### src/rtl/x_200_mod_4051_loader.sv
// Front end for the 200-bit mod-4051 reducer: packs a 32-bit word stream into X_OUT,
// waits MOD_LAT+1 cycles for the reducer, then captures R_IN and hands it out.
module x_200_mod_4051_loader #(
    parameter int unsigned MOD_LAT = 0
) (
    input  logic         CLK,
    input  logic         RST,
    input  logic [32:1]  IN_DATA,
    input  logic         IN_VALID,
    input  logic         IN_LAST,
    output logic         IN_READY,
    output logic [200:1] X_OUT,
    input  logic [12:1]  R_IN,
    output logic [12:1]  R_OUT,
    output logic         R_VALID,
    input  logic         R_READY,
    output logic         ERR
);

    typedef enum logic [1:0] {
        ST_LOAD,
        ST_EVAL,
        ST_HOLD
    } state_t;

    localparam logic [3:0] LAT = 4'(MOD_LAT);

    state_t         state_reg, state_next;
    logic [2:0]     k_reg, k_next;
    logic [3:0]     wait_reg, wait_next;
    logic [200:1]   x_reg, x_next;
    logic [12:1]    r_reg, r_next;
    logic           err_reg, err_next;
    logic           accept;

    assign accept = (state_reg == ST_LOAD) && IN_VALID;

    // Beat 0 loads word 0 and zeroes everything above it, so short operands zero-extend.
    genvar gi;
    generate
        for (gi = 0; gi < 6; gi++) begin : g_word
            assign x_next[32*gi+32 : 32*gi+1] =
                (k_reg == 3'(gi)) ? IN_DATA :
                (k_reg == 3'd0)   ? 32'd0   :
                                    x_reg[32*gi+32 : 32*gi+1];
        end
    endgenerate

    // Only 8 bits of the seventh word fit in the 200-bit operand.
    assign x_next[200:193] = (k_reg == 3'd6) ? IN_DATA[8:1] :
                             (k_reg == 3'd0) ? 8'd0         :
                                               x_reg[200:193];

    always_ff @(posedge CLK) begin
        if (RST) begin
            state_reg <= ST_LOAD;
            k_reg     <= 3'd0;
            wait_reg  <= 4'd0;
            x_reg     <= '0;
            r_reg     <= '0;
            err_reg   <= 1'b0;
        end else begin
            state_reg <= state_next;
            k_reg     <= k_next;
            wait_reg  <= wait_next;
            r_reg     <= r_next;
            err_reg   <= err_next;
            if (accept) begin
                x_reg <= x_next;
            end
        end
    end

    always_comb begin
        state_next = state_reg;
        k_next     = k_reg;
        wait_next  = wait_reg;
        r_next     = r_reg;
        err_next   = 1'b0;
        IN_READY   = 1'b0;
        R_VALID    = 1'b0;
        case (state_reg)
            ST_LOAD: begin
                IN_READY = 1'b1;
                if (IN_VALID) begin
                    if (IN_LAST || (k_reg == 3'd6)) begin
                        state_next = ST_EVAL;
                        k_next     = 3'd0;
                        wait_next  = LAT;
                        err_next   = !IN_LAST;
                    end else begin
                        k_next = k_reg + 3'd1;
                    end
                end
            end
            ST_EVAL: begin
                if (wait_reg == 4'd0) begin
                    r_next     = R_IN;
                    state_next = ST_HOLD;
                end else begin
                    wait_next = wait_reg - 4'd1;
                end
            end
            ST_HOLD: begin
                R_VALID = 1'b1;
                if (R_READY) begin
                    state_next = ST_LOAD;
                end
            end
            default: begin
                state_next = ST_LOAD;
            end
        endcase
    end

    assign X_OUT = x_reg;
    assign R_OUT = r_reg;
    assign ERR   = err_reg;

endmodule

### config.mk
export PLATFORM = ihp-sg13g2
export DESIGN_NAME = x_200_mod_4051_loader
export DESIGN_NICKNAME = d
export VERILOG_FILES = /design/src/rtl/x_200_mod_4051_loader.sv
export SDC_FILE = /design/constraint.sdc
export NUM_CORES = 1
export LEC_CHECK = 0
export BUFFER_PORTS_ARGS = -buffer_cell sg13g2_buf_2
export CAP_MARGIN = 10
export CORE_UTILIZATION = 44
export DETAILED_ROUTE_END_ITERATION = 6
export PLACE_DENSITY_LB_ADDON = 0.08
export SKIP_CTS_REPAIR_TIMING = 1
export SYNTH_ARGS = -nofsm -noshare
export SYNTH_HDL_FRONTEND = slang
export SYNTH_SLANG_ARGS = --single-unit
### constraint.sdc
create_clock -name CLK -period 3.8 [get_ports CLK]
set_clock_uncertainty 0.1 [all_clocks]
set_input_delay 0.19 -clock CLK [delete_from_list [all_inputs] [get_ports CLK]]
set_output_delay 0.19 -clock CLK [all_outputs]
set_load 0.01 [all_outputs]
# Word level (Yosys, flattened, before mapping)
# Cells that the tools add are included.
# W data, S select, Z words.
dict set report totals {
  reg_bits 222
  input_bits 49
  output_inout_bits 215
  word_cells 75
}
dict set report op_classes {
  n_addsub 2
  n_eq_ne 13
  muxes 20
  bitwise 3
  reduce_logical 25
}
# cell count
set op_table {}
lappend op_table {{$mux W32} 6}
lappend op_table {{$reduce_and A2 Y1} 9}
lappend op_table {{$mux W8} 2}
lappend op_table {{$reduce_bool A2 Y1} 7}
lappend op_table {{$mux W4} 3}
lappend op_table {{$eq A3 B3 Y1 const B} 3}
lappend op_table {{$mux W2} 4}
lappend op_table {{$ne A2 B2 Y1 const B} 4}
lappend op_table {{$pmux W4 S2} 1}
lappend op_table {{$reduce_and A4 Y1} 2}
lappend op_table {{$eq A3 B2 Y1 const B} 2}
lappend op_table {{$pmux W2 S3} 1}
lappend op_table {{$logic_not A4 Y1} 1}
lappend op_table {{$reduce_or A4 Y1} 1}
lappend op_table {{$sub A4 B1 Y4 const B} 1}
lappend op_table {{$add A3 B1 Y3 const B} 1}
lappend op_table {{$eq A3 B1 Y1 const B} 1}
lappend op_table {{$logic_not A3 Y1} 1}
lappend op_table {{$mux W3} 1}
lappend op_table {{$not A1 Y1} 3}
lappend op_table {{$eq A2 B1 Y1 const B} 1}
lappend op_table {{$eq A2 B2 Y1 const B} 1}
lappend op_table {{$logic_not A2 Y1} 1}
lappend op_table {{$mux W1} 2}
lappend op_table {{4 further kinds} 4}

# Longest topological paths before layout
# Gate-level depths: netlist (run 1).
dict set report depth {
  ltp_word 5
  ltp_mapped 7
}

# Worst setup path after synthesis (run 1)
# No wires, ideal clock.
dict set report synth_path {
  path_kind {flip-flop to flip-flop}
  startpoint {register state_reg[0]}
  endpoint {register x_reg (netlist bit X_OUT[162])}
  setup_ns 0.126
  arrival_ns 0.997
  required_time_ns 3.574
  path_slack_ns 2.577
  stages_incl_launch_ff 7
  path_buffers 2
  synth_period_minus_slack_ns 1.223
  cell_sequence {dfrbpq_1 nand2b_2 buf_8 nor4_2 buf_8 nand3_1 a21oi_1}
}
dict set report synth_between {
  elab_chain_cells 3
}
# item line
set synth_rtl {}
lappend synth_rtl {{start: declaration} 28} ;# state_t state_reg, state_next;
lappend synth_rtl {{start signal: assignment} 63} ;# state_reg <= state_next;
lappend synth_rtl {{$logic_not A2 Y1} 36} ;# assign accept = (state_reg == ST_LOAD) && IN_VALID;
lappend synth_rtl {{$logic_and A1 B1 Y1} 36}
lappend synth_rtl {{$reduce_and A2 Y1 (no line)} --}
lappend synth_rtl {{end signal: assignment} 69} ;# x_reg <= x_next;
lappend synth_rtl {{end: declaration} 31} ;# logic [200:1] x_reg, x_next;
# No other way between the ends.
# A chain may end at the register's enable or synchronous reset.

# Final worst setup path (run 1)
dict set report layout_path {
  startpoint {register k_reg[2]}
  endpoint {register x_reg (netlist bit X_OUT[173])}
}
dict set report layout_between {
  elab_chain_cells 3
  elab_cells_between_ends 5
  cone_classes {1 x eq/ne; 1 x mux; 3 x reduce/logical}
}
# item line
set layout_rtl {}
lappend layout_rtl {{start: declaration} 29} ;# logic [2:0] k_reg, k_next;
lappend layout_rtl {{start signal: assignment} 64} ;# k_reg <= k_next;
lappend layout_rtl {{$eq A3 B3 Y1 / $logic_not A3 Y1 (equally long branches)} {43, 44}}
lappend layout_rtl {{$reduce_bool A2 Y1 (no line)} --}
lappend layout_rtl {{$reduce_and A2 Y1 (no line)} --}
# Parallel ways exist; a longest one is shown, timed or not.

==> impl_metrics.ini, run 1 <==
[worst_setup_path]
ff2ff_setup_slack_ns = 1.73
crit_type = register to register
crit_required_ns = 3.87
r2r_cells = 8
worst_setup_path_start_kind = register
r2r-start = k_reg[2]
arrival_ns = 2.13
crit_fanout = 8
timing.rr.end = X_OUT[173]
end_kind = register

[clock_network]
cts_buffer_depth = 3
cts.sinks = 222
cts_buffers = 33
clk_pin_slew_worst_paths_ns = 0.03
cts_root_buffer = buf_8
insertion_delay_ns = 0.30
htree_levels = 2
cts_tree = built

[yosys]
ys_types = 27
synth-simple-area-share_pct = 22.4
yosysWarningCount = 1
synth_mux_area_share_pct = 0
synth-seq-cells = 222
yosysTopAreaCellShare_pct = 60.1
syn-cell-area_um2 = 18100
ys_top_cells_by_area = dfrbpq_1, a21oi_1, nand2_1, nand3_1, buf_1
synth_commonest_cells = nand2_1, dfrbpq_1, a21oi_1
synthXorXnorAreaFrac_pct = 0.240
yosysMostFrequentCell = nand2_1
synth_compound_area_share_pct = 11.2
synthCells = 1041
seq_area_frac_synth_pct = 60.1
synth_top_area_cell = dfrbpq_1
synth_top_flop_cell = dfrbpq_1
synth_comb_area_leader = simple AND/OR/NAND/NOR gates
syn_avg_cell_area_um2 = 17.4

[floorplanning]
num_io_pins = 264
start_util_pct = 44.6
core_um2 = 40600
dieArea_um2 = 56600
die_w_um = 238
chipHeight_um = 238
row_count = 53
tap_cells = 0

[placement]
port_buffers = 263
dp_cells = 1534
place_ws_ns = 1.83
place_hpwl_um = 36000
post_dp_cell_area_um2 = 21800
gp_congestion = 0.539

[min_path]
hold_path_end = X_OUT[25]
min_path_type = input pin to register
hold_path_depth = 3
worstHoldStart = IN_DATA[25]

[route]
avgRoutedWirePerCell_um = 29.0
drc = 0
antenna_left = 0
vias = 8805
drt_iter0_drc = 520
viasPerCell = 5.55
routed_wl_um = 46100
drtPass1Iterations = 5

[sta]
period_minus_slack_ns = 2.07
slew_headroom_pct = 77.6
worst_pin_slew_ns = 0.563
timing.hold.ws_ns = 0.0186
fmax_mhz = 484
rsz0062_at_grt = no
drv_fanout = 0
setup_tns_ns = 0
finalCritPeriodShare_pct = 54.3
setup_violations = 0
drv_slew = 0
hold_viol_final = 0
timing.final.ws_setup_ns = 1.73

[layout]
area_growth_pct = 30.0
antennaDiodeCount = 0
largest_register_ffs = 200
final_area_um2 = 23500
fin_nets = 1636
final_cells = 1586
drive_gt1_share_pct = 19.4
final_util_pct = 58.0

[power]
p_seq_share_pct = 60.1
finalPower_mw = 5.37
p_int_mw = 4.46
leakage_nw = 1170
combPwrFrac_pct = 5.8
peakVddDrop_uv = 9790
power_frac_clock_pct = 34.1
switchingPower_uw = 907
swShare_pct = 16.9
power_density_nw_per_um2 = 228

[status]
status = finished clean

[global_route]
antenna_found_initial = 0
grt_first_pass_wirelength_um = 68600
grt-ovfl-total = 0
grt_pass1_vias = 9023
grt_usage_pct = 10.4
grt_max_degree = 9

[run]
cap_violations = 0
[placed cells by master (no fill, tap or decap), types with 8 or more instances in the layout]
| cell | synthesis | routed |
|---|---|---|
| nor3_1 | 8 | 8 |
| a21oi_1 | 216 | 216 |
| nand3_1 | 170 | 170 |
| buf_2 | 7 | 263 |
| nor2_1 | 12 | 12 |
| nand2_1 | 259 | 259 |
| dlygate4sd3_1 | 0 | 18 |
| tiehi | 1 | 222 |
| buf_1 | 76 | 113 |
| dfrbpq_1 | 222 | 222 |
| buf_16 | 0 | 28 |
[kinds of logic after synthesis]
logic type	count (synthesis)
flip-flops	222
AND/OR/NAND/NOR	484
AO/OA/AOI/OAI	223
other	1
XOR/XNOR	3
buffers and inverters	108
[how the worst max path moves through the flow]
| stage | startpoint | endpoint | cells after the start |
|---|---|---|---|
| after floorplan | state_reg[0] | X_OUT[162] | 6 |
| after global placement | state_reg[0] | X_OUT[175] | 8 |
| after detailed placement | k_reg[2] | X_OUT[173] | 8 |
| after CTS | k_reg[2] | X_OUT[173] | 8 |
| after global routing | k_reg[2] | X_OUT[178] | 8 |
| final | k_reg[2] | X_OUT[173] | 8 |
[critical path, stage by stage (launching register included)]
cell and delay [ns]:
dfrbpq_1 0.25, buf_1 0.22, xor2_1 0.14, nor4_2 0.34, buf_1 0.23, buf_1 0.22
buf_1 0.22, nand3_1 0.12, a21oi_1 0.09
[cell type report]
type	instances	area, um2
fill	2241	17000
sequential	222	10900
multi-input combinational	710	6130
timing repair buffer	394	3500
tie	222	1610
clock buffer	33	1390
inverter	4	21.8
clock inverter	1	7.26
[power groups by stage]
| stage | sequential, mW | combinational, mW | clock (mW) |
|---|---|---|---|
| final | 3.23 | 0.311 | 1.83 |
| after global routing | 3.23 | 0.347 | 1.92 |
| after CTS | 3.23 | 0.298 | 1.85 |
| after detailed placement | 3.25 | 0.297 | 0 |
| after global placement | 3.25 | 0.297 | 0 |
| after floorplan | 3.26 | 0.189 | 0 |
[per-layer routing]
layer	routed length, um	track usage (%)
Metal2	24100	25.2
Metal4	1080	0.289
Metal5	0	0
Metal3	20900	17.0
Power figures use the tool's default switching activity.
==> run 2, diff against run 1 <==
- clock period: 3.8 -> 2 ns (I/O delays scaled with it)
==> run 2 against run 1 <==
Net effect: wire length is 1.4% higher; largest cell class unchanged; via count is 1.8% higher; combinational power is 110% higher; sequential power is 90% higher; clock power is 90% higher; sequential share of layout area is 1.6 points lower.
==> impl_metrics.ini, run 2 (synthesis results as in run 1) <==
[placement]
dp_cells = 1557
place_ws_ns = 0.263
gp_congestion = 0.541
place_hpwl_um = 35800
post_dp_cell_area_um2 = 22200
port_buffers = 263

[sta]
worst_pin_slew_ns = 0.507
timing.hold.ws_ns = 0.0394
fmax_mhz = 573
period_minus_slack_ns = 1.74
hold_viol_final = 0
setup_violations = 0
setup_tns_ns = 0
rsz0062_at_grt = no
slew_headroom_pct = 79.8
drv_fanout = 0
timing.final.ws_setup_ns = 0.256
finalCritPeriodShare_pct = 87.2
drv_slew = 0

[route]
wl_metal4_um = 1080
route.metal3.wl_um = 21400
drt_iter0_drc = 520
viasPerCell = 5.46
drtPass1Iterations = 4
metal2_length_um = 24300
drc = 0
antenna_left = 0
routed_wl_um = 46700
avgRoutedWirePerCell_um = 28.5
vias = 8964

[power]
power_frac_clock_pct = 33.9
p_int_mw = 8.53
p_seq_share_pct = 59.7
switchingPower_mw = 1.74
combPwrFrac_pct = 6.4
leakage_nw = 1150
power_density_nw_per_um2 = 421
peakVddDrop_uv = 11100
finalPower_mw = 10.3
swShare_pct = 16.9

[clock_network]
clk_pin_slew_worst_paths_ns = 0.03
cts_root_buffer = buf_8
cts_buffer_depth = 3
insertion_delay_ns = 0.30
cts_buffers = 33
cts_tree = built
htree_levels = 2
cts.sinks = 222

[worst_setup_path]
arrival_ns = 1.82
crit_required_ns = 2.07
crit_type = register to register
crit_fanout = 8
ff2ff_setup_slack_ns = 0.26
worst_setup_path_start_kind = register
end_kind = register

[global_route]
grt_max_degree = 9
grt_use_metal2_pct = 25.2
grt_util_metal3_pct = 17.3
grt_usage_pct = 10.5
grt_first_pass_wirelength_um = 68600
grt_pass1_vias = 9039
grt-ovfl-total = 0
grtUsagemetal4_pct = 0.251
antenna_found_initial = 0
grt-busiest-layer = Metal2

[floorplanning]
tap_cells = 0
num_io_pins = 264
core_um2 = 40600
row_count = 53
chipHeight_um = 238
die_w_um = 238
dieArea_um2 = 56600
start_util_pct = 44.6

[status]
status = finished clean

[layout]
final_area_um2 = 24400
area_growth_pct = 34.6
antennaDiodeCount = 0
regArea_um2 = 10900
drive_gt1_share_pct = 20.2
largest_register_ffs = 200
multiInputGateArea_um2 = 6130
final_common_cell = buf_2
final_cells = 1641
layout_common_cells = buf_2, nand2_1, dfrbpq_1, tiehi, a21oi_1
fill_cells = 2156
final_util_pct = 60.1
fin_nets = 1691

[min_path]
min_path_type = input pin to register

[run]
cap_violations = 0
-- run 2: changes by cell type in the layout (fill, tap and decap cells not counted) --
| cell | before | now |
|---|---|---|
| buf_4 | 0 | 4 |
| buf_2 | 263 | 277 |
| dlygate4sd3_1 | 18 | 50 |
| buf_8 | 5 | 11 |
| buf_1 | 113 | 112 |
-- run 2: path summary, 6_finish.rpt --
path,cells past startpoint,start,endpoint
worst min register to register,2,X_OUT[142],X_OUT[142]
worst max register to register,6,k_reg[2],X_OUT[171]
worst min-delay path,3,RST,R_OUT[7]
worst max-delay path,6,k_reg[2],X_OUT[171]
-- run 2: cell type report --
| class | count | area share, % |
|---|---|---|
| Inverter | 4 | 0.0893 |
| Multi-Input combinational cell | 710 | 25.1 |
| Sequential cell | 222 | 44.6 |
| Timing Repair Buffer | 449 | 17.8 |
| Clock inverter | 1 | 0.0298 |
| Clock buffer | 33 | 5.69 |
| Tie cell | 222 | 6.61 |
-- run 2: routing by layer --
metal   vias to the layer above  share of wire (%)
Metal4                        0                2.3
Metal1                     4714                  -
Metal3                      143                 46
Metal5                        -                  0
Metal2                     4107                 52
-- run 2: power groups by stage --
stage                     logic (mW)  registers, mW  clock network [mW]
after global placement         0.597           6.18                   0
after global routing           0.735           6.13                3.66
after floorplan                0.359           6.19                   0
after CTS                      0.601           6.13                3.51
final                          0.660           6.13                3.48
after detailed placement       0.599           6.18                   0
-- run 2: critical path: stages (launching register included) --
cell and delay (ns):
dfrbpq_1 0.29, buf_1 0.19, xor2_1 0.13, nor4_2 0.41, buf_1 0.28, nand3_1 0.12, a21oi_1 0.10
==> run 3, diff against run 2 <==
- ABC_AREA: default -> 1
==> run 3 against run 2 <==
Net effect: worst setup slack improved by 0.083 ns; clock power about the same; largest power group unchanged; global-route usage decreased by 0.39 points; synthesized cell count increased by 13%; final area increased by 0.97%; count of clock-buffer cells in the layout unchanged; first-iteration DRC count decreased by 17%; highest routed layer unchanged; register-to-register slack improved by 0.08 ns; sequential power increased by 6.4%; wire length decreased by 1.7%; critical path depth increased by 3.
==> impl_metrics.ini, run 3 <==
[status]
status = finished clean

[clock_network]
cts.sinks = 222
insertion_delay_ns = 0.30
cts_tree = built
cts_root_buffer = buf_8
htree_levels = 2
clk_pin_slew_worst_paths_ns = 0.03
cts_buffers = 33
cts_buffer_depth = 3

[min_path]
hold_path_end = X_OUT[36]
worstHoldStart = RST
hold_path_depth = 3
min_path_type = input pin to register

[global_route]
grt-ovfl-total = 0
antenna_found_initial = 0
grt_first_pass_wirelength_um = 66800
grt_pass1_vias = 9034
grt_max_degree = 9
grt_usage_pct = 10.1

[sta]
fmax_mhz = 602
rsz0062_at_grt = no
slew_headroom_pct = 83.4
drv_slew = 0
hold_viol_final = 0
finalCritPeriodShare_pct = 83.0
period_minus_slack_ns = 1.66
setup_tns_ns = 0
worst_pin_slew_ns = 0.417
drv_fanout = 0
setup_violations = 0

[yosys]
seq_area_frac_synth_pct = 58.4
synth_commonest_cells = nand2_1, dfrbpq_1, nor2_1
yosysWarningCount = 1
syn-cell-area_um2 = 18600
synth-simple-area-share_pct = 23.6
ys_types = 23
synth-seq-cells = 222
yosysMostFrequentCell = nand2_1
synth_top_flop_cell = dfrbpq_1
ys_top_cells_by_area = dfrbpq_1, nand2_1, nor2_1, a21oi_1, buf_1
synthCells = 1176
synth_comb_area_leader = simple AND/OR/NAND/NOR gates
synth_top_area_cell = dfrbpq_1
synth_compound_area_share_pct = 9.85
yosysTopAreaCellShare_pct = 58.4
syn_avg_cell_area_um2 = 15.8
synthXorXnorAreaFrac_pct = 0
synth_mux_area_share_pct = 0

[run]
cap_violations = 0

[placement]
port_buffers = 263
gp_congestion = 0.543
place_hpwl_um = 35500

[worst_setup_path]
r2r-start = state_reg[0]
timing.rr.end = X_OUT[162]
end_kind = register
crit_fanout = 8
worst_setup_path_start_kind = register
ff2ff_setup_slack_ns = 0.34
crit_type = register to register
r2r_cells = 9
crit_required_ns = 2.09
arrival_ns = 1.75

[route]
routed_wl_um = 45900
drc = 0
viasPerCell = 5.14
antenna_left = 0
drtPass1Iterations = 4
vias = 8995
avgRoutedWirePerCell_um = 26.2
drt_iter0_drc = 430

[floorplanning]
dieArea_um2 = 58000
num_io_pins = 264
row_count = 54
core_um2 = 41900
chipHeight_um = 241
die_w_um = 241
start_util_pct = 44.4
tap_cells = 0

[power]
power_density_nw_per_um2 = 452
leakage_nw = 1210
peakVddDrop_uv = 13800
finalPower_mw = 11.1

[layout]
layout_common_cells = buf_2, nand2_1, dfrbpq_1, tiehi, nor2_1
final_util_pct = 58.7
final_common_cell = buf_2
antennaDiodeCount = 0
area_growth_pct = 32.1
fin_nets = 1801
drive_gt1_share_pct = 18.4
largest_register_ffs = 200
==> run 3: cell types whose count changed after synthesis, moves of 7 or more <==
cell,before,now
a21oi_1,216,115
a22oi_1,2,32
buf_2,7,29
buf_4,4,11
buf_8,17,7
inv_1,4,63
nand3_1,170,52
nor2_1,12,196
nor2b_1,4,11
nor3_1,8,37
nor4_2,7,0
o21ai_1,5,49
==> run 3: worst max path at each step <==
| stage | end | startpoint | cells after the start | slack (ns) |
|---|---|---|---|---|
| global route | X_OUT[162] | state_reg[0] | 9 | 0.13 |
| finish | X_OUT[162] | state_reg[0] | 9 | 0.34 |
| CTS | X_OUT[161] | state_reg[0] | 9 | 0.30 |
| floorplan | X_OUT[180] | state_reg[0] | 10 | 0.88 |
| global placement | X_OUT[62] | state_reg[1] | 7 | 0.35 |
| detailed placement | X_OUT[165] | state_reg[0] | 9 | 0.31 |
==> run 3: kinds of logic (layout without fill, tap and decap cells) <==
kind of cell | after synthesis | in the layout
other cells | 1 | 222
simple gates | 570 | 570
flops | 222 | 222
buf+inv | 187 | 541
compound gates | 196 | 196
==> run 3: critical path, stage by stage (launching register included) <==
cell and delay (ns):
dfrbpq_1 0.21, nor3_1 0.26, buf_1 0.23, nand2_2 0.16
nand2_2 0.13, buf_4 0.15, buf_1 0.16, nand2_1 0.08
nand2_1 0.04, nor2_1 0.03
==> run 3: power by group <==
part,internal [mW],switching [mW],total [mW]
Combinational,0.437,0.693,1.13
Sequential,6.40,0.120,6.52
Clock,2.21,1.26,3.47
Total,9.05,2.07,11.1
==> run 3: final cells by class <==
cell class | instances | area [um2]
fillers | 2325 | 17300
flip-flops and latches | 222 | 10900
multi-input cells | 766 | 6240
repair buffers | 440 | 4100
tie cells | 222 | 1610
clock buffers | 33 | 1390
inverters | 67 | 386
clock inverters | 1 | 7.26
==> run 3: metal layers <==
metal	track usage [%]	vias to the layer above	wire [um]
Metal5	0	-	0
Metal4	0	0	776
Metal3	17.7	97	22100
Metal2	23.1	4033	23100
Metal1	-	4865	-
==> run 3: through the flow <==
stage / setup WS [ns] / std cells / hold WS (ns) / instance area [um2]
6_report: 0.339 / 1751 / 0.0145 / 24600
5_1_grt: 0.129 / 1751 / 0.00134 / 24600
4_1_cts: 0.297 / 1706 / -0.167 / 23900
3_5_place_dp: 0.308 / 1672 / 0.157 / 22500
3_3_place_gp: 0.347 / 1672 / 0.158 / 22500
2_1_floorplan: 0.875 / 1397 / 0.0587 / 20200
